The PDK used here is ASAP7 with modified .lib files: the timing, capacitance and power values were changed, while the .lef, .gds and wire RC files are unchanged. All results below are for the modified .lib, and differ from what the original PDK gives.

==> src/rtl/mul_div_pkg.sv <==
// Shared op encodings and FSM state type for the iterative mul/div unit.
package mul_div_pkg;

    localparam logic OP_MUL = 1'b0;
    localparam logic OP_DIV = 1'b1;

    typedef enum logic [1:0] {
        S_IDLE,
        S_RUN,
        S_DONE
    } state_e;

endpackage

==> src/rtl/muldiv_sign_fix.sv <==
// Combinational magnitude extraction at accept and sign restore at DONE entry.
// Only instantiated when MULDIV_SIGNED_EN is defined.
module muldiv_sign_fix
    import mul_div_pkg::*;
#(
    parameter int WIDTH = 8
) (
    input  logic             sgn,
    input  logic             op,
    input  logic [WIDTH-1:0] a,
    input  logic [WIDTH-1:0] b,
    output logic [WIDTH-1:0] a_mag,
    output logic [WIDTH-1:0] b_mag,
    output logic             neg_lo,
    output logic             neg_hi,
    input  logic             fix_op,
    input  logic             fix_neg_lo,
    input  logic             fix_neg_hi,
    input  logic [WIDTH-1:0] raw_lo,
    input  logic [WIDTH-1:0] raw_hi,
    output logic [WIDTH-1:0] out_lo,
    output logic [WIDTH-1:0] out_hi
);

    logic               a_neg;
    logic               b_neg;
    logic [2*WIDTH-1:0] prod;
    logic [2*WIDTH-1:0] prod_n;

    always_comb begin
        a_neg = sgn & a[WIDTH-1];
        b_neg = sgn & b[WIDTH-1];
        a_mag = a_neg ? (~a + 1'b1) : a;
        b_mag = b_neg ? (~b + 1'b1) : b;
        // A zero divisor keeps the all-ones quotient and lets |a| map back to a.
        if (op == OP_MUL) begin
            neg_lo = a_neg ^ b_neg;
            neg_hi = a_neg ^ b_neg;
        end else begin
            neg_lo = (a_neg ^ b_neg) & (b != '0);
            neg_hi = a_neg;
        end
    end

    always_comb begin
        prod   = {raw_hi, raw_lo};
        prod_n = ~prod + 1'b1;
        out_lo = raw_lo;
        out_hi = raw_hi;
        if (fix_op == OP_MUL) begin
            if (fix_neg_lo) begin
                {out_hi, out_lo} = prod_n;
            end
        end else begin
            if (fix_neg_lo) out_lo = ~raw_lo + 1'b1;
            if (fix_neg_hi) out_hi = ~raw_hi + 1'b1;
        end
    end

endmodule

==> src/rtl/mul_div_seq.sv <==
// Iterative shift-add multiply / restoring divide with start/busy/done handshake.
// Optional two's-complement mode is enabled by defining MULDIV_SIGNED_EN.
module mul_div_seq
    import mul_div_pkg::*;
#(
    parameter int WIDTH = 8
) (
    input  logic             clk,
    input  logic             rst,
    input  logic             start,
    input  logic             op,
`ifdef MULDIV_SIGNED_EN
    input  logic             signed_op,
`endif
    input  logic [WIDTH-1:0] a,
    input  logic [WIDTH-1:0] b,
    output logic             busy,
    output logic             done,
    output logic [WIDTH-1:0] result,
    output logic [WIDTH-1:0] result_hi,
    output logic             div_by_zero
);

    localparam int CNT_W = $clog2(WIDTH + 1);
    localparam logic [CNT_W-1:0] LAST = CNT_W'(WIDTH - 1);

    state_e           state_q, state_d;
    logic [CNT_W-1:0] cnt_q, cnt_d;
    logic             op_q, op_d;
    logic [WIDTH-1:0] opnd_q, opnd_d;
    logic [WIDTH:0]   hi_q, hi_d;
    logic [WIDTH-1:0] lo_q, lo_d;
    logic [WIDTH-1:0] res_q, res_d;
    logic [WIDTH-1:0] res_hi_q, res_hi_d;
    logic             dbz_q, dbz_d;

    logic             accept;
    logic [WIDTH-1:0] a_mag, b_mag;
    logic             neg_lo, neg_hi;
    logic             neg_lo_q, neg_lo_d;
    logic             neg_hi_q, neg_hi_d;
    logic [WIDTH:0]   it_hi;
    logic [WIDTH-1:0] it_lo;
    logic [WIDTH-1:0] fix_lo, fix_hi;

    logic [WIDTH:0]   sum;
    logic [WIDTH:0]   sh;
    logic [WIDTH+1:0] diff;
    logic             ge;

`ifdef MULDIV_SIGNED_EN
    muldiv_sign_fix #(.WIDTH(WIDTH)) u_sign_fix (
        .sgn        (signed_op),
        .op         (op),
        .a          (a),
        .b          (b),
        .a_mag      (a_mag),
        .b_mag      (b_mag),
        .neg_lo     (neg_lo),
        .neg_hi     (neg_hi),
        .fix_op     (op_q),
        .fix_neg_lo (neg_lo_q),
        .fix_neg_hi (neg_hi_q),
        .raw_lo     (it_lo),
        .raw_hi     (it_hi[WIDTH-1:0]),
        .out_lo     (fix_lo),
        .out_hi     (fix_hi)
    );
`else
    assign a_mag  = a;
    assign b_mag  = b;
    assign neg_lo = 1'b0;
    assign neg_hi = 1'b0;
    assign fix_lo = it_lo;
    assign fix_hi = it_hi[WIDTH-1:0];
`endif

    // Remainder MSB is always clear once a step settles; kept for the trial subtract.
    logic unused_bits;
    assign unused_bits = ^{hi_q[WIDTH], it_hi[WIDTH], neg_lo_q, neg_hi_q};

    always_comb begin
        sum  = {1'b0, hi_q[WIDTH-1:0]} + (lo_q[0] ? {1'b0, opnd_q} : '0);
        sh   = {hi_q[WIDTH-1:0], lo_q[WIDTH-1]};
        diff = {1'b0, sh} - {2'b0, opnd_q};
        ge   = ~diff[WIDTH+1];
        if (op_q == OP_MUL) begin
            it_hi = {1'b0, sum[WIDTH:1]};
            it_lo = {sum[0], lo_q[WIDTH-1:1]};
        end else begin
            it_hi = ge ? diff[WIDTH:0] : sh;
            it_lo = {lo_q[WIDTH-2:0], ge};
        end
    end

    always_comb begin
        state_d  = state_q;
        cnt_d    = cnt_q;
        op_d     = op_q;
        opnd_d   = opnd_q;
        hi_d     = hi_q;
        lo_d     = lo_q;
        res_d    = res_q;
        res_hi_d = res_hi_q;
        dbz_d    = dbz_q;
        neg_lo_d = neg_lo_q;
        neg_hi_d = neg_hi_q;
        accept   = start && (state_q != S_RUN);

        unique case (state_q)
            S_IDLE: begin
                if (accept) state_d = S_RUN;
            end
            S_RUN: begin
                hi_d  = it_hi;
                lo_d  = it_lo;
                cnt_d = cnt_q + CNT_W'(1);
                if (cnt_q == LAST) begin
                    state_d  = S_DONE;
                    cnt_d    = '0;
                    res_d    = fix_lo;
                    res_hi_d = fix_hi;
                    dbz_d    = (op_q == OP_DIV) && (opnd_q == '0);
                end
            end
            S_DONE: begin
                state_d = accept ? S_RUN : S_IDLE;
            end
            default: state_d = S_IDLE;
        endcase

        if (accept) begin
            op_d     = op;
            cnt_d    = '0;
            hi_d     = '0;
            opnd_d   = (op == OP_MUL) ? a_mag : b_mag;
            lo_d     = (op == OP_MUL) ? b_mag : a_mag;
            neg_lo_d = neg_lo;
            neg_hi_d = neg_hi;
        end
    end

    always_ff @(posedge clk) begin
        if (rst) begin
            state_q  <= S_IDLE;
            cnt_q    <= '0;
            op_q     <= OP_MUL;
            opnd_q   <= '0;
            hi_q     <= '0;
            lo_q     <= '0;
            res_q    <= '0;
            res_hi_q <= '0;
            dbz_q    <= 1'b0;
            neg_lo_q <= 1'b0;
            neg_hi_q <= 1'b0;
        end else begin
            state_q  <= state_d;
            cnt_q    <= cnt_d;
            op_q     <= op_d;
            opnd_q   <= opnd_d;
            hi_q     <= hi_d;
            lo_q     <= lo_d;
            res_q    <= res_d;
            res_hi_q <= res_hi_d;
            dbz_q    <= dbz_d;
            neg_lo_q <= neg_lo_d;
            neg_hi_q <= neg_hi_d;
        end
    end

    assign busy        = (state_q == S_RUN);
    assign done        = (state_q == S_DONE);
    assign result      = res_q;
    assign result_hi   = res_hi_q;
    assign div_by_zero = dbz_q;

endmodule

==> config.mk <==
export PLATFORM = asap7
export DESIGN_NAME = mul_div_seq
export DESIGN_NICKNAME = d
export VERILOG_FILES = /design/src/rtl/mul_div_pkg.sv /design/src/rtl/muldiv_sign_fix.sv /design/src/rtl/mul_div_seq.sv
export SDC_FILE = /design/constraint.sdc
export NUM_CORES = 1
export LEC_CHECK = 0
export BC_NLDM_LIB_FILES = /design/modified/asap7sc7p5t_AO_RVT_FF_nldm_211120.lib /design/modified/asap7sc7p5t_INVBUF_RVT_FF_nldm_220122.lib /design/modified/asap7sc7p5t_OA_RVT_FF_nldm_211120.lib /design/modified/asap7sc7p5t_SIMPLE_RVT_FF_nldm_211120.lib /design/modified/asap7sc7p5t_SEQ_RVT_FF_nldm_220123.lib
export BUFFER_PORTS_ARGS = -buffer_cell BUFx4_ASAP7_75t_R
export CORE_MARGIN = 2
export CORE_UTILIZATION = 45
export CORNER = BC
export DETAILED_ROUTE_END_ITERATION = 12
export PLACE_DENSITY_LB_ADDON = 0.25
export SLEW_MARGIN = 20
export SYNTH_ARGS = -nofsm -noshare
export SYNTH_HDL_FRONTEND = slang
export SYNTH_HIERARCHICAL = 1
export SYNTH_MINIMUM_KEEP_SIZE = 0
export SYNTH_SLANG_ARGS = --single-unit
==> constraint.sdc <==
# times in ps, capacitances in fF
create_clock -name clk -period 569 [get_ports clk]
set_input_delay 28.45 -clock clk [delete_from_list [all_inputs] [get_ports clk]]
set_output_delay 28.45 -clock clk [all_outputs]
set_load 1 [all_outputs]
==> asap7_excerpts/config.mk <==
# From asap7/config.mk (excerpt)
# The design's config.mk overrides what is set with ?=.
export DONT_USE_CELLS          = *x1p*_ASAP7* *xp*_ASAP7*
export DONT_USE_CELLS          += SDF* ICG*
export MIN_ROUTING_LAYER       ?= M2
export MIN_CLK_ROUTING_LAYER   ?= M4
export MAX_ROUTING_LAYER       ?= M7
==> asap7_excerpts/tech.lef <==
# From asap7/lef/asap7_tech_1x_201209.lef (excerpt)
LAYER M2
  TYPE ROUTING ;
  DIRECTION HORIZONTAL ;
  WIDTH 0.018 ;
  PITCH 0.045 0.036 ;
END M2
LAYER M3
  TYPE ROUTING ;
  DIRECTION VERTICAL ;
  PITCH 0.036 ;
  WIDTH 0.018 ;
END M3
LAYER M4
  TYPE ROUTING ;
  DIRECTION HORIZONTAL ;
  PITCH 0.048 ;
  WIDTH 0.024 ;
END M4
LAYER M5
  TYPE ROUTING ;
  DIRECTION VERTICAL ;
  PITCH 0.048 ;
  WIDTH 0.024 ;
END M5
LAYER M6
  TYPE ROUTING ;
  DIRECTION HORIZONTAL ;
  PITCH 0.064 ;
  WIDTH 0.032 ;
END M6
LAYER M7
  TYPE ROUTING ;
  DIRECTION VERTICAL ;
  PITCH 0.064 ;
  WIDTH 0.032 ;
  TYPE ROUTING ;
  DIRECTION VERTICAL ;
END M7
# From asap7/lef/asap7sc7p5t_28_R_1x_220121a.lef (excerpt)
SITE asap7sc7p5t
  CLASS CORE ;
  SIZE 0.054 BY 0.270 ;
END asap7sc7p5t
==> asap7_excerpts/setRC.tcl <==
# From asap7/setRC.tcl (excerpt)
# kohm/um and fF/um, for estimates until the routed wires are extracted.
set_layer_rc -layer M2 -resistance 4.62311E-02 -capacitance 1.84542E-01
set_layer_rc -layer M3 -resistance 3.63251E-02 -capacitance 1.53955E-01
set_layer_rc -layer M4 -resistance 2.03083E-02 -capacitance 1.89434E-01
set_layer_rc -layer M5 -resistance 1.93005E-02 -capacitance 1.71593E-01
set_layer_rc -layer M6 -resistance 1.18619E-02 -capacitance 1.76146E-01
set_layer_rc -layer M7 -resistance 1.25311E-02 -capacitance 1.47030E-01
set_wire_rc -signal -resistance 3.23151E-02 -capacitance 1.73323E-01
set_wire_rc -clock -resistance 5.13971E-02 -capacitance 1.44549E-01
==> asap7_excerpts/modified/cells.lib <==
/* modified .lib: these are not the original PDK's values */
/* An excerpt, not the whole library; the values are the modified ones that the flow read. It holds,
   for a selection of cell families, the type with the most instances after synthesis of run 1. Some
   cells of the worst setup path after synthesis of run 1 are included. Some of that path's arcs
   have their delay table, with only the index points near the path's slews and loads. Where several
   tables fit an arc's edges, the slowest sets its delay; tables that set no delay on this path are
   left out. Further tables are examples, with their first few index points only. All files have the
   units and conditions of the first. Other cells, attributes and tables are omitted. */
/* /design/modified/asap7sc7p5t_AO_RVT_FF_nldm_211120.lib (modified) */
library (asap7sc7p5t_AO_RVT_FF_nldm_211120) {
  delay_model : table_lookup;
  capacitive_load_unit (1,ff);
  leakage_power_unit : "1pW";
  time_unit : "1ps";
  voltage_unit : "1V";
  nom_voltage : 0.77;
  lu_table_template (delay_template_7x7_x1) {
    variable_1 : input_net_transition;
    variable_2 : total_output_net_capacitance;
  }
  power_lut_template (power_template_7x7_x1) {
    variable_1 : input_transition_time;
    variable_2 : total_output_net_capacitance;
  }
  cell (AO21x1_ASAP7_75t_R) {
    area : 0.08748;
    leakage_power () {
      value : 72.9934;
    }
    pin (Y) {
      direction : output;
      function : "(A1 * A2) + (B)";
      max_capacitance : 46.08;
      internal_power () {
        related_pin : "B";
        when : "(!A1 * !A2)";
        rise_power (power_template_7x7_x1) {
          index_1 ("5, 10, 20");
          index_2 ("0.72, 1.44");
          values ( \
            "0.127054, 0.133031", \
            "0.120954, 0.125872", \
            "0.117382, 0.12184" \
          );
        }
      }
    }
    pin (A1) {
      direction : input;
      capacitance : 0.477406;
    }
    pin (A2) {
      direction : input;
      capacitance : 0.488313;
    }
    pin (B) {
      direction : input;
      capacitance : 0.488537;
    }
  }
  cell (AO221x1_ASAP7_75t_R) {
    area : 0.1458;
    pin (Y) {
      direction : output;
      function : "(A1 * A2) + (B1 * B2) + (C)";
      max_capacitance : 46.08;
      timing () {
        related_pin : "B2";
        timing_sense : positive_unate;
        timing_type : combinational;
        when : "(A1 * !A2 * B1 * !C)";
        cell_fall (delay_template_7x7_x1) {
          index_1 ("5, 10");
          index_2 ("0.72, 1.44, 2.88");
          values ( \
            "12.5393, 14.1845, 16.9076", \
            "13.3137, 14.9609, 17.688" \
          );
        }
      }
    }
    pin (A1) {
      direction : input;
      capacitance : 0.403786;
    }
    pin (A2) {
      direction : input;
      capacitance : 0.377463;
    }
    pin (B1) {
      direction : input;
      capacitance : 0.439235;
    }
    pin (B2) {
      direction : input;
      capacitance : 0.413941;
    }
    pin (C) {
      direction : input;
      capacitance : 0.411497;
    }
  }
}
/* /design/modified/asap7sc7p5t_INVBUF_RVT_FF_nldm_220122.lib (modified) */
library (asap7sc7p5t_INVBUF_RVT_FF_nldm_211120) {
  lu_table_template (delay_template_7x7_x1) {
    variable_1 : input_net_transition;
    variable_2 : total_output_net_capacitance;
  }
  cell (BUFx2_ASAP7_75t_R) {
    area : 0.0729;
    leakage_power () {
      value : 50.4476;
    }
    pin (Y) {
      direction : output;
      function : "A";
      max_capacitance : 92.16;
    }
    pin (A) {
      direction : input;
      capacitance : 0.68668;
    }
  }
  cell (BUFx3_ASAP7_75t_R) {
    area : 0.08748;
    pin (Y) {
      direction : output;
      function : "A";
      max_capacitance : 92.16;
      timing () {
        related_pin : "A";
        timing_sense : positive_unate;
        timing_type : combinational;
        cell_fall (delay_template_7x7_x1) {
          index_1 ("20, 40, 80");
          index_2 ("2.88, 5.76, 11.52");
          values ( \
            "20.1446, 23.1036, 28.3492", \
            "25.2809, 28.3712, 33.7199", \
            "32.4804, 35.7466, 41.2207" \
          );
        }
      }
    }
    pin (A) {
      direction : input;
      capacitance : 0.82528;
    }
  }
  cell (INVx1_ASAP7_75t_R) {
    area : 0.04374;
    leakage_power () {
      value : 20.5482;
    }
    pin (Y) {
      direction : output;
      function : "!A";
      max_capacitance : 46.08;
      timing () {
        related_pin : "A";
        timing_sense : negative_unate;
        timing_type : combinational;
        cell_rise (delay_template_7x7_x1) {
          index_1 ("5, 10, 20");
          index_2 ("0.72, 1.44, 2.88");
          values ( \
            "3.29476, 4.54755, 7.0007", \
            "4.23236, 5.61434, 8.05645", \
            "5.55926, 7.39494, 10.2876" \
          );
        }
      }
    }
    pin (A) {
      direction : input;
      capacitance : 0.608507;
    }
  }
}
/* /design/modified/asap7sc7p5t_OA_RVT_FF_nldm_211120.lib (modified) */
library (asap7sc7p5t_OA_RVT_FF_nldm_211120) {
  lu_table_template (delay_template_7x7_x1) {
    variable_1 : input_net_transition;
    variable_2 : total_output_net_capacitance;
  }
  power_lut_template (power_template_7x7_x1) {
    variable_1 : input_transition_time;
    variable_2 : total_output_net_capacitance;
  }
  cell (OA211x2_ASAP7_75t_R) {
    area : 0.11664;
    leakage_power () {
      value : 59.3298;
    }
    pin (Y) {
      direction : output;
      function : "(A1 * B * C) + (A2 * B * C)";
      max_capacitance : 92.16;
      internal_power () {
        related_pin : "C";
        when : "(!A1 * A2 * B)";
        rise_power (power_template_7x7_x1) {
          index_1 ("5, 10, 20");
          index_2 ("1.44, 2.88");
          values ( \
            "0.234615, 0.240748", \
            "0.232439, 0.238365", \
            "0.229739, 0.234745" \
          );
        }
      }
    }
    pin (A1) {
      direction : input;
      capacitance : 0.573636;
    }
    pin (A2) {
      direction : input;
      capacitance : 0.604644;
    }
    pin (B) {
      direction : input;
      capacitance : 0.463238;
    }
    pin (C) {
      direction : input;
      capacitance : 0.474097;
    }
  }
  cell (OA21x2_ASAP7_75t_R) {
    area : 0.10206;
    pin (Y) {
      direction : output;
      function : "(A1 * B) + (A2 * B)";
      max_capacitance : 92.16;
      timing () {
        related_pin : "A2";
        timing_sense : positive_unate;
        timing_type : combinational;
        cell_fall (delay_template_7x7_x1) {
          index_1 ("5, 10");
          index_2 ("1.44, 2.88, 5.76");
          values ( \
            "9.96557, 11.4317, 13.8646", \
            "10.7899, 12.2259, 14.6567" \
          );
        }
      }
    }
    pin (A1) {
      direction : input;
      capacitance : 0.655458;
    }
    pin (A2) {
      direction : input;
      capacitance : 0.687399;
    }
    pin (B) {
      direction : input;
      capacitance : 0.6745;
    }
  }
}
/* /design/modified/asap7sc7p5t_SIMPLE_RVT_FF_nldm_211120.lib (modified) */
library (asap7sc7p5t_SIMPLE_RVT_FF_nldm_250407) {
  lu_table_template (delay_template_7x7) {
    variable_1 : input_net_transition;
    variable_2 : total_output_net_capacitance;
  }
  cell (AND2x2_ASAP7_75t_R) {
    area : 0.08748;
    cell_leakage_power : 37.4697;
    leakage_power () {
      value : 37.4697;
    }
    pin (Y) {
      direction : output;
      function : "(A * B)";
      max_capacitance : 92.16;
      timing () {
        related_pin : "A";
        timing_sense : positive_unate;
        timing_type : combinational;
        cell_rise (delay_template_7x7) {
          index_1 ("5, 10");
          index_2 ("1.44, 2.88, 5.76");
          values ( \
            "11.288, 13.2209, 16.5551", \
            "12.0415, 13.9725, 17.3023" \
          );
        }
      }
    }
    pin (A) {
      direction : input;
      capacitance : 0.52594;
    }
    pin (B) {
      direction : input;
      capacitance : 0.53662;
    }
  }
  cell (FAx1_ASAP7_75t_R) {
    area : 0.20412;
    cell_leakage_power : 94.5295;
    leakage_power () {
      value : 94.5295;
    }
    pin (CON) {
      direction : output;
      function : "(!A * !B) + (!A * !CI) + (!B * !CI)";
      max_capacitance : 46.08;
    }
    pin (SN) {
      direction : output;
      function : "(A * B * !CI) + (A * !B * CI) + (!A * B * CI) + (!A * !B * !CI)";
      max_capacitance : 46.08;
    }
    pin (A) {
      direction : input;
      capacitance : 1.57333;
    }
    pin (B) {
      direction : input;
      capacitance : 1.72632;
    }
    pin (CI) {
      direction : input;
      capacitance : 1.27149;
    }
  }
  cell (MAJx2_ASAP7_75t_R) {
    area : 0.13122;
    pin (Y) {
      direction : output;
      function : "(A * B) + (A * C) + (B * C)";
      max_capacitance : 92.16;
      timing () {
        related_pin : "B";
        timing_sense : positive_unate;
        timing_type : combinational;
        when : "(A * !C)";
        cell_fall (delay_template_7x7) {
          index_1 ("5, 10");
          index_2 ("1.44, 2.88, 5.76");
          values ( \
            "17.7711, 19.9621, 23.5721", \
            "18.8985, 21.0777, 24.6925" \
          );
        }
      }
    }
    pin (A) {
      direction : input;
      capacitance : 0.508269;
    }
    pin (B) {
      direction : input;
      capacitance : 0.963039;
    }
    pin (C) {
      direction : input;
      capacitance : 0.829336;
    }
  }
  cell (NAND2x1_ASAP7_75t_R) {
    area : 0.08748;
    cell_leakage_power : 61.3392;
    leakage_power () {
      value : 61.3392;
    }
    pin (Y) {
      direction : output;
      function : "(!A) + (!B)";
      max_capacitance : 46.08;
      timing () {
        related_pin : "A";
        timing_sense : negative_unate;
        timing_type : combinational;
        cell_rise (delay_template_7x7) {
          index_1 ("5, 10");
          index_2 ("0.72, 1.44, 2.88");
          values ( \
            "5.81621, 7.3179, 10.237", \
            "7.04549, 8.55615, 11.4951" \
          );
        }
      }
    }
    pin (A) {
      direction : input;
      capacitance : 0.895553;
    }
    pin (B) {
      direction : input;
      capacitance : 0.896856;
    }
  }
  cell (NOR2x1_ASAP7_75t_R) {
    area : 0.08748;
    cell_leakage_power : 28.4412;
    leakage_power () {
      value : 28.4412;
    }
    pin (Y) {
      direction : output;
      function : "(!A * !B)";
      max_capacitance : 46.08;
      timing () {
        related_pin : "A";
        timing_sense : negative_unate;
        timing_type : combinational;
        cell_rise (delay_template_7x7) {
          index_1 ("5, 10, 20");
          index_2 ("0.72, 1.44");
          values ( \
            "6.86443, 8.7756", \
            "8.09743, 10.0696", \
            "9.68593, 12.0373" \
          );
        }
      }
    }
    pin (A) {
      direction : input;
      capacitance : 1.00228;
    }
    pin (B) {
      direction : input;
      capacitance : 1.01585;
    }
  }
  cell (OR2x2_ASAP7_75t_R) {
    area : 0.08748;
    cell_leakage_power : 45.9236;
    leakage_power () {
      value : 45.9236;
    }
    pin (Y) {
      direction : output;
      function : "(A) + (B)";
      max_capacitance : 92.16;
      timing () {
        related_pin : "B";
        timing_sense : positive_unate;
        timing_type : combinational;
        cell_fall (delay_template_7x7) {
          index_1 ("20, 40");
          index_2 ("1.44, 2.88, 5.76");
          values ( \
            "18.463, 20.6327, 24.2897", \
            "22.5667, 24.8155, 28.5396" \
          );
        }
      }
    }
    pin (A) {
      direction : input;
      capacitance : 0.574119;
    }
    pin (B) {
      direction : input;
      capacitance : 0.572042;
    }
  }
  cell (XNOR2x2_ASAP7_75t_R) {
    area : 0.16038;
    cell_leakage_power : 95.7063;
    leakage_power () {
      value : 95.7063;
    }
    pin (Y) {
      direction : output;
      function : "(A * B) + (!A * !B)";
      max_capacitance : 92.16;
      timing () {
        related_pin : "A";
        timing_sense : non_unate;
        timing_type : combinational;
        cell_rise (delay_template_7x7) {
          index_1 ("5, 10");
          index_2 ("1.44, 2.88");
          values ( \
            "15.3441, 17.022", \
            "16.1991, 17.881" \
          );
        }
      }
    }
    pin (A) {
      direction : input;
      capacitance : 1.09306;
    }
    pin (B) {
      direction : input;
      capacitance : 1.02448;
    }
  }
}
/* /design/modified/asap7sc7p5t_SEQ_RVT_FF_nldm_220123.lib (modified) */
library (asap7sc7p5t_SEQ_RVT_FF_nldm_220123) {
  lu_table_template (delay_template_7x7) {
    variable_1 : input_net_transition;
    variable_2 : total_output_net_capacitance;
  }
  power_lut_template (passive_power_template_7x1) {
    variable_1 : input_transition_time;
  }
  cell (DFFHQNx1_ASAP7_75t_R) {
    area : 0.2916;
    leakage_power () {
      value : 69.3211;
    }
    pin (QN) {
      direction : output;
      function : "IQN";
      max_capacitance : 46.08;
      timing () {
        related_pin : "CLK";
        timing_sense : non_unate;
        timing_type : rising_edge;
        cell_fall (delay_template_7x7) {
          index_1 ("5, 10");
          index_2 ("2.88, 5.76");
          values ( \
            "43.2281, 52.4425", \
            "44.8188, 54.0322" \
          );
        }
      }
    }
    pin (CLK) {
      direction : input;
      capacitance : 0.475029;
      internal_power () {
        when : "(!D * !QN)";
        fall_power (passive_power_template_7x1) {
          index_1 ("5, 10, 20");
          values ( \
            "0.744537, 0.738527, 0.733178" \
          );
        }
      }
    }
    pin (D) {
      direction : input;
      capacitance : 0.565429;
    }
    ff (IQN,IQNN) {
      clocked_on : "CLK";
      next_state : "!D";
    }
  }
}
Results with the modified .lib:
* Yosys cells after proc, flatten, opt, wreduce, memory -nomap -nowiden
Cells that the tools add are included.
Word-level totals: word-level logic and storage cells 40, register bits 48, output and inout bits 19, bits of input ports 20
Cells by class: multiplexer cells 13, bitwise logic cells 1, $add $sub $neg 3, eq/ne operators 6, reduce and logical (&&, ||, !) cells 8
Operators by type and width (number):
- 2-to-1 mux 8 bit | 8
- subtractor 9 x 8 -> 10 bit | 1
- adder 8 x 8 -> 9 bit | 1
- logical NOT 8 bit | 1
- case mux 2 bit (3 select lines) | 1
- adder 4 x 1 -> 4 bit, second input constant | 1
- equality test 4 x 3 -> 1 bit, second input constant | 1
- 2-to-1 mux 2 bit | 2
- 2-to-1 mux 4 bit | 1
- inequality test 2 x 1 -> 1 bit, second input constant | 2
- AND reduction 2 bit | 2
- equality test 2 x 1 -> 1 bit, second input constant | 1
- equality test 2 bit, second input constant | 1
- logical AND 1 bit | 2
- logical NOT 2 bit | 1
- inequality test 2 bit, second input constant | 1
- nonzero test 2 bit | 1
- OR reduction 2 bit | 1
- 2-to-1 mux 1 bit | 1
- NOT 1 bit | 1

* Depth between registers and ports, before layout
Gate-level depths: netlist of run 1.
depth after elaboration 5, mapped depth 12, gate-level depth less buffers 11

* Worst setup path before layout of run 1
OpenSTA, ideal clock, no wires.
path kind reg2reg, from reg lo_q[0], to reg res_hi_q[6] (netlist: result_hi[6]), library setup time 15.9 ps, buffers on the path 1, arrival 251.0 ps, required time 553.1 ps, slack 302.1 ps, cell stages (with the launch flop) 13, clock period less this slack 266.9 ps, path through DFFHQNx1 BUFx3 OR3x1 FAx1 FAx1 OR2x2 MAJx2 OA21x2 MAJx2 AO21x1 AO221x1 AO32x1 AOI211x1
On the way: word-level cells in the longest chain between the ends 3
Ends and longest elaborated chain:
- start, declared | line mul_div_seq.sv:32 | logic [WIDTH-1:0] lo_q, lo_d;
- start signal, assigned | line mul_div_seq.sv:162 | lo_q <= lo_d;
- 2-to-1 mux 8 bit | line mul_div_seq.sv:83 | sum = {1'b0, hi_q[WIDTH-1:0]} + (lo_q[0] ? {1'b0, opnd_q} : '0);
- adder 8 x 8 -> 9 bit | line mul_div_seq.sv:83
- 2-to-1 mux 8 bit | line mul_div_seq.sv:87 | if (op_q == OP_MUL) begin
- end signal, assigned | line mul_div_seq.sv:164 | res_hi_q <= res_hi_d;
- end, declared | line mul_div_seq.sv:34 | logic [WIDTH-1:0] res_hi_q, res_hi_d;
Every way passes these cells. A chain may end at the register's enable or synchronous reset.

* Final worst setup path of run 1
Same ends and word-level chain as after synthesis.

* The excerpt's cells in the synthesized netlist of run 1
Cells by type:
- INVx1 | number 49, area 2.143 um2
- DFFHQNx1 | number 48, area 13.997 um2
- AO21x1 | number 46, area 4.024 um2
- NAND2x1 | number 35, area 3.062 um2
- OA211x2 | number 29, area 3.383 um2
- AND2x2 | number 29, area 2.537 um2
- OA21x2 | number 25, area 2.552 um2
- BUFx2 | number 17, area 1.239 um2
- XNOR2x2 | number 14, area 2.245 um2
- OR2x2 | number 11, area 0.962 um2
- AO221x1 | number 5, area 0.729 um2
- NOR2x1 | number 5, area 0.437 um2
- FAx1 | number 3, area 0.612 um2
- MAJx2 | number 3, area 0.394 um2
- BUFx3 | number 3, area 0.262 um2
- types not in the excerpt (23) | number 83, area 10.848 um2
- all cells | number 405, area 49.426 um2

* Cell delays on the worst setup path before layout of run 1
OpenSTA, ideal clock, no wires.
Start of the path: path kind reg2reg, launch clock arrival 0.0 ps
Arc by arc:
- DFFHQNx1 | timing arc CLK to QN, transitions rise to fall, slew at the input 0.0 ps, fanout 7, output load 4.20 fF, arc delay 45.9 ps
- BUFx3 | timing arc A to Y, transitions fall to fall, slew at the input 32.1 ps, fanout 10, output load 7.22 fF, arc delay 27.6 ps
- OR3x1 | timing arc A to Y, transitions fall to fall, slew at the input 17.2 ps, fanout 2, output load 1.83 fF, arc delay 22.2 ps
- FAx1 | timing arc CI to CON, transitions fall to rise, slew at the input 12.8 ps, fanout 3, output load 2.77 fF, arc delay 23.0 ps
- FAx1 | timing arc CI to CON, transitions rise to fall, slew at the input 41.4 ps, fanout 4, output load 2.52 fF, arc delay 24.9 ps
- OR2x2 | timing arc B to Y, transitions fall to fall, slew at the input 33.4 ps, fanout 1, output load 0.83 fF, arc delay 20.3 ps
- MAJx2 | timing arc C to Y, transitions fall to fall, slew at the input 6.5 ps, fanout 1, output load 0.69 fF, arc delay 15.9 ps
- OA21x2 | timing arc A2 to Y, transitions fall to fall, slew at the input 6.4 ps, fanout 2, output load 2.06 fF, arc delay 10.8 ps
- MAJx2 | timing arc B to Y, transitions fall to fall, slew at the input 5.7 ps, fanout 2, output load 1.55 fF, arc delay 18.1 ps
- AO21x1 | timing arc B to Y, transitions fall to fall, slew at the input 8.5 ps, fanout 1, output load 0.41 fF, arc delay 9.5 ps
- AO221x1 | timing arc B2 to Y, transitions fall to fall, slew at the input 3.7 ps, fanout 2, output load 1.27 fF, arc delay 13.6 ps
- AO32x1 | timing arc A2 to Y, transitions fall to fall, slew at the input 7.4 ps, fanout 1, output load 0.75 fF, arc delay 13.4 ps
- AOI211x1 | timing arc B to Y, transitions fall to rise, slew at the input 5.7 ps, fanout 1, output load 0.57 fF, arc delay 5.7 ps
At the end point: arrival 251.0 ps, required time 553.1 ps, slack 302.1 ps

Results with the modified .lib:
==> results.sh, run 1 <==
export IMPL_power_clock_fraction=0.201
export IMPL_pin_count=39
export IMPL_power_frac_seq=0.451
export IMPL_synth_seq_cells=48
export IMPL_crit_buf_inv=0
export IMPL_critical_path_endpoint_type="flip-flop"
export IMPL_global_route_overflow_total=0
export IMPL_first_global_vias=3377
export IMPL_cp_top_family="adder cells"
export IMPL_distinct_cell_type_count_after_synthesis=38
export IMPL_antenna_diode_count=0
export IMPL_floorplan_initialDensity=0.462
export IMPL_power_density_nw_per_um2=5980
export IMPL_num_rows=38
export IMPL_clock_transition_at_the_registers_of_the_reported_paths_ps=35
export IMPL_worst_pin_slew_ps=125
export IMPL_timing_clock_skew_ps=5.47
export IMPL_detailroute_via_count=3697
export IMPL_mappedNetlistArea_um2=49.4
export IMPL_detailedRoute_firstIterationViolations=77
export IMPL_port_buffers=38
export IMPL_vdd_ir_drop_worst_v=0.00211
export IMPL_wl_m4_um=84
export IMPL_timing_final_crit_share=0.503
export IMPL_cts_tree="done"
export IMPL_p_switching_mw=0.0975
export IMPL_grt_first_pass_wirelength_um=1710
export IMPL_area_delta_synth_final_pct=10.9
export IMPL_crit_path_start_kind="flip-flop"
export IMPL_yosys_area_top_type="DFFHQNx1_ASAP7_75t_R"
export IMPL_critPathMaxStageDelay_ps=77
export IMPL_worst_skew_pair_late_latency_ps=48
export IMPL_start_to_end_type_of_the_worst_setup_path="flip-flop to flip-flop"
export IMPL_num_fill_cells=580
export IMPL_switching_share=0.298
export IMPL_internal_power_mw=0.230
export IMPL_chip_width_um=14.5
export IMPL_slew_limit_headroom=0.610
export IMPL_status="complete, no violations"
export IMPL_place_congestion=0.572
export IMPL_grt_total_usage=0.0622
export IMPL_detail_route_vias_per_cell=7.23
export IMPL_netlist_area_leader_share=0.283
export IMPL_route_detailed_drc=0
export IMPL_postLayoutSetupSlackWorst_ps=283
export IMPL_yosys_warnings=32
export IMPL_slowest_cell_on_the_critical_path="DFFHQNx1_ASAP7_75t_R"
export IMPL_numCtsBuffers=5
export IMPL_total_m3_wirelength_after_detailed_routing_um=533
export IMPL_die_height_um=14.5
export IMPL_cts_root_buf="BUFx2_ASAP7_75t_R"
export IMPL_fmaxAchievable_mhz=3490
export IMPL_syn_mean_instance_area_um2=0.122
export IMPL_comb_power_share=0.349
export IMPL_layout_drive_gt1_share=0.416
export IMPL_finalMaxSlewViolations=0
export IMPL_synth_sequential_area_ratio=0.283
export IMPL_placement_cell_area_um2=53.8
export IMPL_dp_worst_setup_slack_ps=288
export IMPL_post_synth_inst_count=405
export IMPL_worst_hold_path_type="input pin to flip-flop"
export IMPL_fin_setup_tns_ps=0
export IMPL_power_total_mw=0.328
export IMPL_final_area_um2=54.8
export IMPL_routed_wire_length_per_instance_um=2.12
export IMPL_static_leakage_power_nw=21.7
export IMPL_route_layer_m2_wl_um=430
export IMPL_drv_max_cap_violation_count=0
export IMPL_clock_sink_count=48
export IMPL_grt_start_max_net_pins=29
export IMPL_hold_viol=0
export IMPL_core_region_area_um2=107
export IMPL_synth_nets=428
export IMPL_clockBufferDepth=2
export IMPL_fin_hold_ws_ps=2.64
export IMPL_rsz_0062_raised_after_global_routing="false"
export IMPL_postRouteWirelength_um=1080
export IMPL_detailedRoute_firstPassIterationCount=4
export IMPL_routed_top_layer="M5"
export IMPL_ys_flop_type="DFFHQNx1_ASAP7_75t_R"
export IMPL_detail_route_antenna_nets=0
export IMPL_cts_max_level=2
export IMPL_synth_async_reset_ratio=0
export IMPL_setup_violations_final=0
export IMPL_synth_area_leaders="DFFHQNx1_ASAP7_75t_R 28%, AO21x1_ASAP7_75t_R 8.1%, OA211x2_ASAP7_75t_R 6.8%"
export IMPL_nNetsFinal=457
export IMPL_postCtsSetupRepairBufs=0
export IMPL_dp_hpwl_um=812
export IMPL_yosys_top_cells_count="49 x INVx1_ASAP7_75t_R, 48 x DFFHQNx1_ASAP7_75t_R, 46 x AO21x1_ASAP7_75t_R"
export IMPL_worst_endpoint_required_ps=606
export IMPL_critPathMaxFanout=16
export IMPL_crit_chain="OR3x1 > FAx1 > FAx1 > OR2x2 > MAJx2 > OA21x2 > MAJx2 > AO21x1 > AO221x1 > AO32x1 > AOI211x1"
export IMPL_final_min_clock_period_ps=286
export IMPL_worst_endpoint_arrival_ps=323
export IMPL_floorplan_die_area_um2=210
export IMPL_yosysMostFrequentCell="INVx1_ASAP7_75t_R"
[final cells by class]
class / instances / area (um2) / share of cell area
clock buffers: 6 / 0.481 / 0.00878
clock inverters: 2 / 0.131 / 0.00239
inverters: 49 / 2.14 / 0.0391
multi-input cells: 286 / 31.5 / 0.575
flip-flops and latches: 48 / 14.0 / 0.255
well taps: 76 / 2.22 / 0.0404
repair buffers: 44 / 4.32 / 0.0787
[power groups by stage]
stage / Combinational [mW] / Clock [mW] / Sequential [mW]
after global routing: 0.119 / 0.0696 / 0.148
final: 0.114 / 0.0657 / 0.148
after CTS: 0.113 / 0.0667 / 0.148
after floorplan: 0.103 / 0 / 0.148
after global placement: 0.112 / 0 / 0.153
after detailed placement: 0.113 / 0 / 0.153
[placed cells by master (no fill, tap or decap), types with 2 or more instances in the layout]
master	n
OA211x2_ASAP7_75t_R	29
OAI21x1_ASAP7_75t_R	2
AND4x1_ASAP7_75t_R	4
BUFx4_ASAP7_75t_R	38
MAJx2_ASAP7_75t_R	3
XNOR2x2_ASAP7_75t_R	14
AOI21x1_ASAP7_75t_R	6
OR3x1_ASAP7_75t_R	4
FAx1_ASAP7_75t_R	3
OR2x2_ASAP7_75t_R	11
OR2x4_ASAP7_75t_R	4
AOI211x1_ASAP7_75t_R	12
BUFx2_ASAP7_75t_R	11
NOR2x1_ASAP7_75t_R	5
AND2x2_ASAP7_75t_R	29
AO22x1_ASAP7_75t_R	7
NAND3x1_ASAP7_75t_R	4
AO21x1_ASAP7_75t_R	46
AO221x2_ASAP7_75t_R	2
AO221x1_ASAP7_75t_R	5
AO31x2_ASAP7_75t_R	2
NAND2x1_ASAP7_75t_R	35
XOR2x2_ASAP7_75t_R	5
OA21x2_ASAP7_75t_R	25
AO32x1_ASAP7_75t_R	4
AND3x1_ASAP7_75t_R	17
INVx1_ASAP7_75t_R	50
DFFHQNx1_ASAP7_75t_R	48
[tightest hold or removal path, stage by stage]
cell and delay [ps]:
BUFx4_ASAP7_75t_R 17, INVx1_ASAP7_75t_R 4, OA211x2_ASAP7_75t_R 11, AOI211x1_ASAP7_75t_R 4
[sequential cells by signal (all words and copies together) (netlist names)]
register,cells
lo_q,8
result_hi,8
result,8
op_q,1
div_by_zero,1
opnd_q,8
cnt_q,4
state_q,2
hi_q,8
[routing by layer]
layer	up-vias	GRT usage
M1	1450	-
M2	2003	0.140
M3	210	0.128
M4	34	0.0168
M5	0	0.0157
M6	0	0
M7	-	0
[final timing paths]
kind	from	endpoint	slack, ps	cells after the start
max	lo_q[0]	result_hi[6]	283	11
min	a[4]	opnd_q[4]	3	4
max reg2reg	lo_q[0]	result_hi[6]	283	11
min reg2reg	cnt_q[3]	cnt_q[3]	37	2
[through the flow]
stage / instances / utilization
5_1_grt: 511 / 0.513
6_report: 511 / 0.513
2_1_floorplan: 405 / -
4_1_cts: 506 / 0.509
3_5_place_dp: 497 / 0.503
3_3_place_gp: 497 / 0.503
[repair_timing]
action,CTS,global route
gates resized for setup,0,0
endpoints found under the hold margin,9,3
hold buffers,1,5
[kinds of logic (layout without fill, tap and decap cells)]
group | count (synthesis) | count (layout) | synth area share
AND/OR/NAND/NOR | 120 | 120 | 0.231
flip-flops | 48 | 48 | 0.283
adder cells (fa/ha/maj) | 6 | 6 | 0.0204
AO/OA/AOI/OAI | 141 | 141 | 0.324
XOR/XNOR | 19 | 19 | 0.0617
buffers and inverters | 71 | 101 | 0.0791
(Power assumes the default switching activity.)
==> inputs of run 2 (changes only) <==
Clock period 569 ps to 281 ps, I/O delays scaled along.
Results with the modified .lib:
==> run 2 against run 1 <==
Hold slack gained 1.1 ps; via count rose by 4.0%; cell count grew 6.8%; combinational power grew 120%; utilization up 2.5 points; setup slack lost 260 ps; sequential cell count is the same; critical path type unchanged.
==> results.sh, run 2 (synthesis gave the netlist of run 1 again) <==
export IMPL_status="complete, no violations"
export IMPL_first_global_vias=3619
export IMPL_chip_width_um=14.5
export IMPL_dp_hpwl_um=822
export IMPL_grt_total_usage=0.0659
export IMPL_cp_top_family="adder cells"
export IMPL_cts_tree="done"
export IMPL_detailedRoute_firstIterationViolations=66
export IMPL_ff2ff_setup_slack_ps=26
export IMPL_static_leakage_power_nw=22.8
export IMPL_routed_wire_length_per_instance_um=2.09
export IMPL_drv_max_cap_violation_count=0
export IMPL_detailedRoute_firstPassIterationCount=4
export IMPL_grt_first_pass_wirelength_um=1810
export IMPL_timing_clock_skew_ps=6.11
export IMPL_cts_root_buf="BUFx2_ASAP7_75t_R"
export IMPL_area_delta_synth_final_pct=16.3
export IMPL_worst_r2r_startpoint="hi_q[0]"
export IMPL_holdPathEnd="lo_q[0]"
export IMPL_floorplan_initialDensity=0.462
export IMPL_hold_viol=0
export IMPL_rsz_0062_raised_after_global_routing="false"
export IMPL_clock_transition_at_the_registers_of_the_reported_paths_ps=37
export IMPL_detail_route_antenna_nets=0
export IMPL_vdd_ir_drop_worst_v=0.00500
export IMPL_critical_path_endpoint_type="flip-flop"
export IMPL_worst_endpoint_arrival_ps=292
export IMPL_worst_skew_pair_late_latency_ps=50
export IMPL_postRouteWirelength_um=1140
export IMPL_die_height_um=14.5
export IMPL_cts_max_level=2
export IMPL_hold_path_startpoint="b[0]"
export IMPL_num_rows=38
export IMPL_power_density_nw_per_um2=12000
export IMPL_antenna_diode_count=0
export IMPL_core_region_area_um2=107
export IMPL_timing_final_crit_share=0.906
export IMPL_worst_pin_slew_ps=90.3
export IMPL_most_used_cells_in_the_layout_excluding_fill_and_tap_cells="49 x INVx1_ASAP7_75t_R, 48 x DFFHQNx1_ASAP7_75t_R, 46 x AO21x1_ASAP7_75t_R"
export IMPL_finish_utilization=0.537
export IMPL_worst_r2r_path_depth=11
export IMPL_numCtsBuffers=5
export IMPL_postLayoutSetupSlackWorst_ps=26.4
export IMPL_crit_chain="OR3x1 > FAx1 > FAx1 > OR2x2 > MAJx2 > OA21x2 > MAJx2 > AO21x1 > AO221x1 > AO32x1 > AOI211x1"
export IMPL_fin_setup_tns_ps=0
export IMPL_critPathMaxFanout=5
export IMPL_crit_path_start_kind="flip-flop"
export IMPL_slowest_cell_on_the_critical_path="DFFHQNx1_ASAP7_75t_R"
export IMPL_clock_sink_count=48
export IMPL_cp_depth=11
export IMPL_layout_drive_gt1_share=0.462
export IMPL_detailroute_via_count=3844
export IMPL_dp_worst_setup_slack_ps=31.4
export IMPL_nNetsFinal=492
export IMPL_layout_commonest_cell="INVx1_ASAP7_75t_R"
export IMPL_port_buffers=38
export IMPL_r2r_end="result_hi[6]"
export IMPL_critPathMaxStageDelay_ps=56
export IMPL_final_min_clock_period_ps=255
export IMPL_global_route_overflow_total=0
export IMPL_area_taken_by_multi_input_logic_gates_um2=31.5
export IMPL_worst_endpoint_required_ps=319
export IMPL_slew_limit_headroom=0.718
export IMPL_floorplan_die_area_um2=210
export IMPL_grt_start_max_net_pins=29
export IMPL_num_fill_cells=553
export IMPL_crit_buf_inv=0
export IMPL_detail_route_vias_per_cell=7.04
export IMPL_finalMaxSlewViolations=0
export IMPL_pin_count=39
export IMPL_hold_path_depth=5
export IMPL_fin_hold_ws_ps=3.71
export IMPL_place_congestion=0.577
export IMPL_route_detailed_drc=0
export IMPL_fmaxAchievable_mhz=3930
export IMPL_start_to_end_type_of_the_worst_setup_path="flip-flop to flip-flop"
export IMPL_worst_hold_path_type="input pin to flip-flop"
export IMPL_clockBufferDepth=2
export IMPL_setup_violations_final=0
export IMPL_ff_latch_area_um2=14.0
## run 2: area by class of cell
cell class	count	area share
inverter	49	0.0373
multi-input combinational	286	0.549
tap	76	0.0386
clock buffer	6	0.00837
sequential	48	0.244
timing repair buffer	79	0.121
clock inverter	2	0.00304
## run 2: worst max-delay path by stage
stage / startpoint / to / slack [ps]
4_1_cts: hi_q[0] / result_hi[6] / 27
3_5_place_dp: hi_q[0] / result_hi[6] / 31
3_3_place_gp: hi_q[0] / result_hi[6] / 34
6_report: hi_q[0] / result_hi[6] / 26
5_1_grt: hi_q[0] / result_hi[6] / 19
2_1_floorplan: lo_q[0] / result_hi[6] / 14
## run 2: stage by stage
step	instances	cell area [um2]	total power, mW
2_1_floorplan	405	49.4	0.509
3_3_place_gp	501	54.1	0.538
3_5_place_dp	501	54.1	0.539
4_1_cts	543	57.2	0.689
5_1_grt	546	57.5	0.708
6_report	546	57.5	0.689
## run 2: power by group
part	internal (mW)	switching, mW
Clock	0.0527	0.0879
Combinational	0.151	0.103
Sequential	0.278	0.0170
Total	0.481	0.208
## run 2: repair_timing
item,CTS,global route
hold buffers,34,3
endpoints found under the hold margin,18,3
setup endpoints to repair,0,0
setup buffers,0,0
resized for setup,0,0
## run 2: routing by layer
| metal | vias up | track usage | wire length [um] |
|---|---|---|---|
| M2 | 2086 | 0.140 | 418 |
| M1 | 1521 | - | - |
| M7 | - | 0 | 0 |
| M6 | 0 | 0 | 0 |
| M5 | 0 | 0.0214 | 48 |
| M3 | 192 | 0.141 | 583 |
| M4 | 45 | 0.0159 | 88 |
## run 2: worst min-delay path: cells and delay by family
kind | cells | cell delay (ps)
and+or+nand+nor | 1 | 9
AOI/OAI and AO/OA | 3 | 28
buffers and inverters | 1 | 17
==> inputs of run 3 (changes only) <==
Clock period 281 ps to 220 ps, I/O delays scaled along.
Results with the modified .lib:
==> run 3 against run 2 <==
The flow now finishes with violations (setup timing); count of clock-buffer cells in the layout stayed put; clock power is 21% higher; first-iteration DRC count is 74% higher; via count is 2.5% higher; clock skew is 1.2 ps lower; sequential cell count stayed put; hold slack worse by 1.0 ps; global-route usage hardly changed; design area is 1.4% higher; critical path type unchanged; largest cell class unchanged; largest power group unchanged.
==> results.sh, run 3 (synthesis gave the netlist of run 1 again) <==
export IMPL_port_buffers=38
export IMPL_worst_endpoint_required_ps=257
export IMPL_core_region_area_um2=107
export IMPL_ff2ff_setup_slack_ps=-15
export IMPL_vdd_ir_drop_worst_v=0.00562
export IMPL_num_rows=38
export IMPL_holdPathEnd="lo_q[7]"
export IMPL_cts_max_level=2
export IMPL_worst_hold_path_type="input pin to flip-flop"
export IMPL_critical_path_endpoint_type="flip-flop"
export IMPL_hold_viol=0
export IMPL_worst_skew_pair_late_latency_ps=48
export IMPL_drv_max_cap_violation_count=0
export IMPL_dp_hpwl_um=858
export IMPL_worst_r2r_startpoint="lo_q[0]"
export IMPL_rsz_0062_raised_after_global_routing="true"
export IMPL_critPathMaxFanout=3
export IMPL_antenna_diode_count=0
export IMPL_clock_sink_count=48
export IMPL_place_congestion=0.590
export IMPL_most_used_cells_in_the_layout_excluding_fill_and_tap_cells="48 x INVx1_ASAP7_75t_R, 48 x DFFHQNx1_ASAP7_75t_R, 46 x AO21x1_ASAP7_75t_R"
export IMPL_timing_final_crit_share=1.07
export IMPL_area_delta_synth_final_pct=17.8
export IMPL_floorplan_initialDensity=0.462
export IMPL_detailedRoute_firstIterationViolations=115
export IMPL_start_to_end_type_of_the_worst_setup_path="flip-flop to flip-flop"
export IMPL_worst_r2r_path_depth=11
export IMPL_layout_drive_gt1_share=0.473
export IMPL_route_detailed_drc=0
export IMPL_detail_route_antenna_nets=0
export IMPL_r2r_end="result_hi[6]"
export IMPL_hold_path_depth=5
export IMPL_postRouteWirelength_um=1160
export IMPL_detailroute_via_count=3940
export IMPL_grt_first_pass_wirelength_um=1820
export IMPL_final_min_clock_period_ps=235
export IMPL_setup_violations_final=5
export IMPL_routed_wire_length_per_instance_um=2.10
export IMPL_clock_transition_at_the_registers_of_the_reported_paths_ps=35
export IMPL_worst_pin_slew_ps=75.3
export IMPL_detailedRoute_firstPassIterationCount=4
export IMPL_nNetsFinal=501
export IMPL_finish_utilization=0.545
export IMPL_hold_path_startpoint="b[7]"
export IMPL_timing_clock_skew_ps=4.96
export IMPL_numCtsBuffers=5
export IMPL_finalMaxSlewViolations=0
export IMPL_cts_tree="done"
export IMPL_grt_start_max_net_pins=21
export IMPL_grt_total_usage=0.0660
export IMPL_slew_limit_headroom=0.765
export IMPL_pin_count=39
export IMPL_fmaxAchievable_mhz=4250
export IMPL_fin_hold_ws_ps=2.67
export IMPL_static_leakage_power_nw=23.6
export IMPL_power_density_nw_per_um2=15100
export IMPL_crit_path_start_kind="flip-flop"
export IMPL_cts_root_buf="BUFx2_ASAP7_75t_R"
export IMPL_die_height_um=14.5
export IMPL_floorplan_die_area_um2=210
export IMPL_postLayoutSetupSlackWorst_ps=-15.1
export IMPL_chip_width_um=14.5
export IMPL_detail_route_vias_per_cell=7.11
export IMPL_num_fill_cells=585
export IMPL_status="finished with violations"
export IMPL_violated_checks="setup timing"
export IMPL_worst_endpoint_arrival_ps=272
export IMPL_first_global_vias=3639
export IMPL_global_route_overflow_total=0
export IMPL_clockBufferDepth=2
[run 3: cell types whose count changed in the layout (fill, tap and decap cells not counted)]
cell,before,now
INVx4_ASAP7_75t_R,2,0
INVx1_ASAP7_75t_R,49,48
BUFx3_ASAP7_75t_R,4,17
INVx2_ASAP7_75t_R,0,1
INVx5_ASAP7_75t_R,0,1
BUFx2_ASAP7_75t_R,42,38
[run 3: area by class of cell]
| type | count | area (um2) | share of cell area |
|---|---|---|---|
| Timing Repair Buffer | 88 | 7.77 | 0.133 |
| Clock buffer | 6 | 0.481 | 0.00826 |
| Inverter | 49 | 2.16 | 0.0370 |
| Multi-Input combinational cell | 286 | 31.5 | 0.541 |
| Tap cell | 76 | 2.22 | 0.0380 |
| Sequential cell | 48 | 14.0 | 0.240 |
| Clock inverter | 1 | 0.102 | 0.00175 |
[run 3: per-layer routing]
layer  share of wire  vias to the layer above  routed length (um)  track usage
M7                 0                        -                   0            0
M6                 0                        0                   0            0
M5             0.039                        2                  45       0.0155
M4             0.096                       39                 112       0.0161
M3              0.50                      240                 577        0.138
M2              0.37                     2122                 428        0.149
M1                 -                     1537                   -            -
[run 3: where the power goes]
part / internal (mW) / switching (mW)
clock: 0.0648 / 0.106
sequential: 0.354 / 0.0174
combinational: 0.196 / 0.138
[run 3: how the worst max path moves through the flow]
stage,slack (ps),endpoint,start,cells past startpoint
4_1_cts,-17,result_hi[6],lo_q[0],11
3_5_place_dp,-17,result_hi[6],opnd_q[0],11
2_1_floorplan,-45,result_hi[6],lo_q[0],12
6_report,-15,result_hi[6],lo_q[0],11
3_3_place_gp,-12,result_hi[6],opnd_q[0],11
5_1_grt,-24,result_hi[6],lo_q[0],11
[run 3: per-stage QoR]
stage / total power, mW / area [um2] / TNS (ps) / instances / setup slack (ps)
2_1_floorplan: 0.651 / 49.4 / -124 / 405 / -44.7
3_3_place_gp: 0.695 / 55.1 / -21.0 / 512 / -11.9
3_5_place_dp: 0.697 / 55.1 / -41.0 / 512 / -17.2
4_1_cts: 0.874 / 58.0 / -38.9 / 551 / -17.4
5_1_grt: 0.900 / 58.2 / -72.6 / 554 / -24.2
6_report: 0.877 / 58.2 / -27.8 / 554 / -15.1
[run 3: timing repair]
item / CTS / global route
setup buffers: 2 / 1
endpoints found under the hold margin: 19 / 4
endpoints found under the setup margin: 4 / 7
gates cloned: 0 / 0
gates resized for setup: 0 / 1
pin swaps: 0 / 1
hold buffers: 30 / 3
[run 3: critical path: stages, from the launching register on]
cell and delay (ps):
DFFHQNx1_ASAP7_75t_R 48, OR3x1_ASAP7_75t_R 24, FAx1_ASAP7_75t_R 22, FAx1_ASAP7_75t_R 20, OR2x2_ASAP7_75t_R 19, MAJx2_ASAP7_75t_R 16
OA21x2_ASAP7_75t_R 11, MAJx2_ASAP7_75t_R 18, AO21x1_ASAP7_75t_R 10, AO221x1_ASAP7_75t_R 14, AO32x1_ASAP7_75t_R 14, AOI211x1_ASAP7_75t_R 6
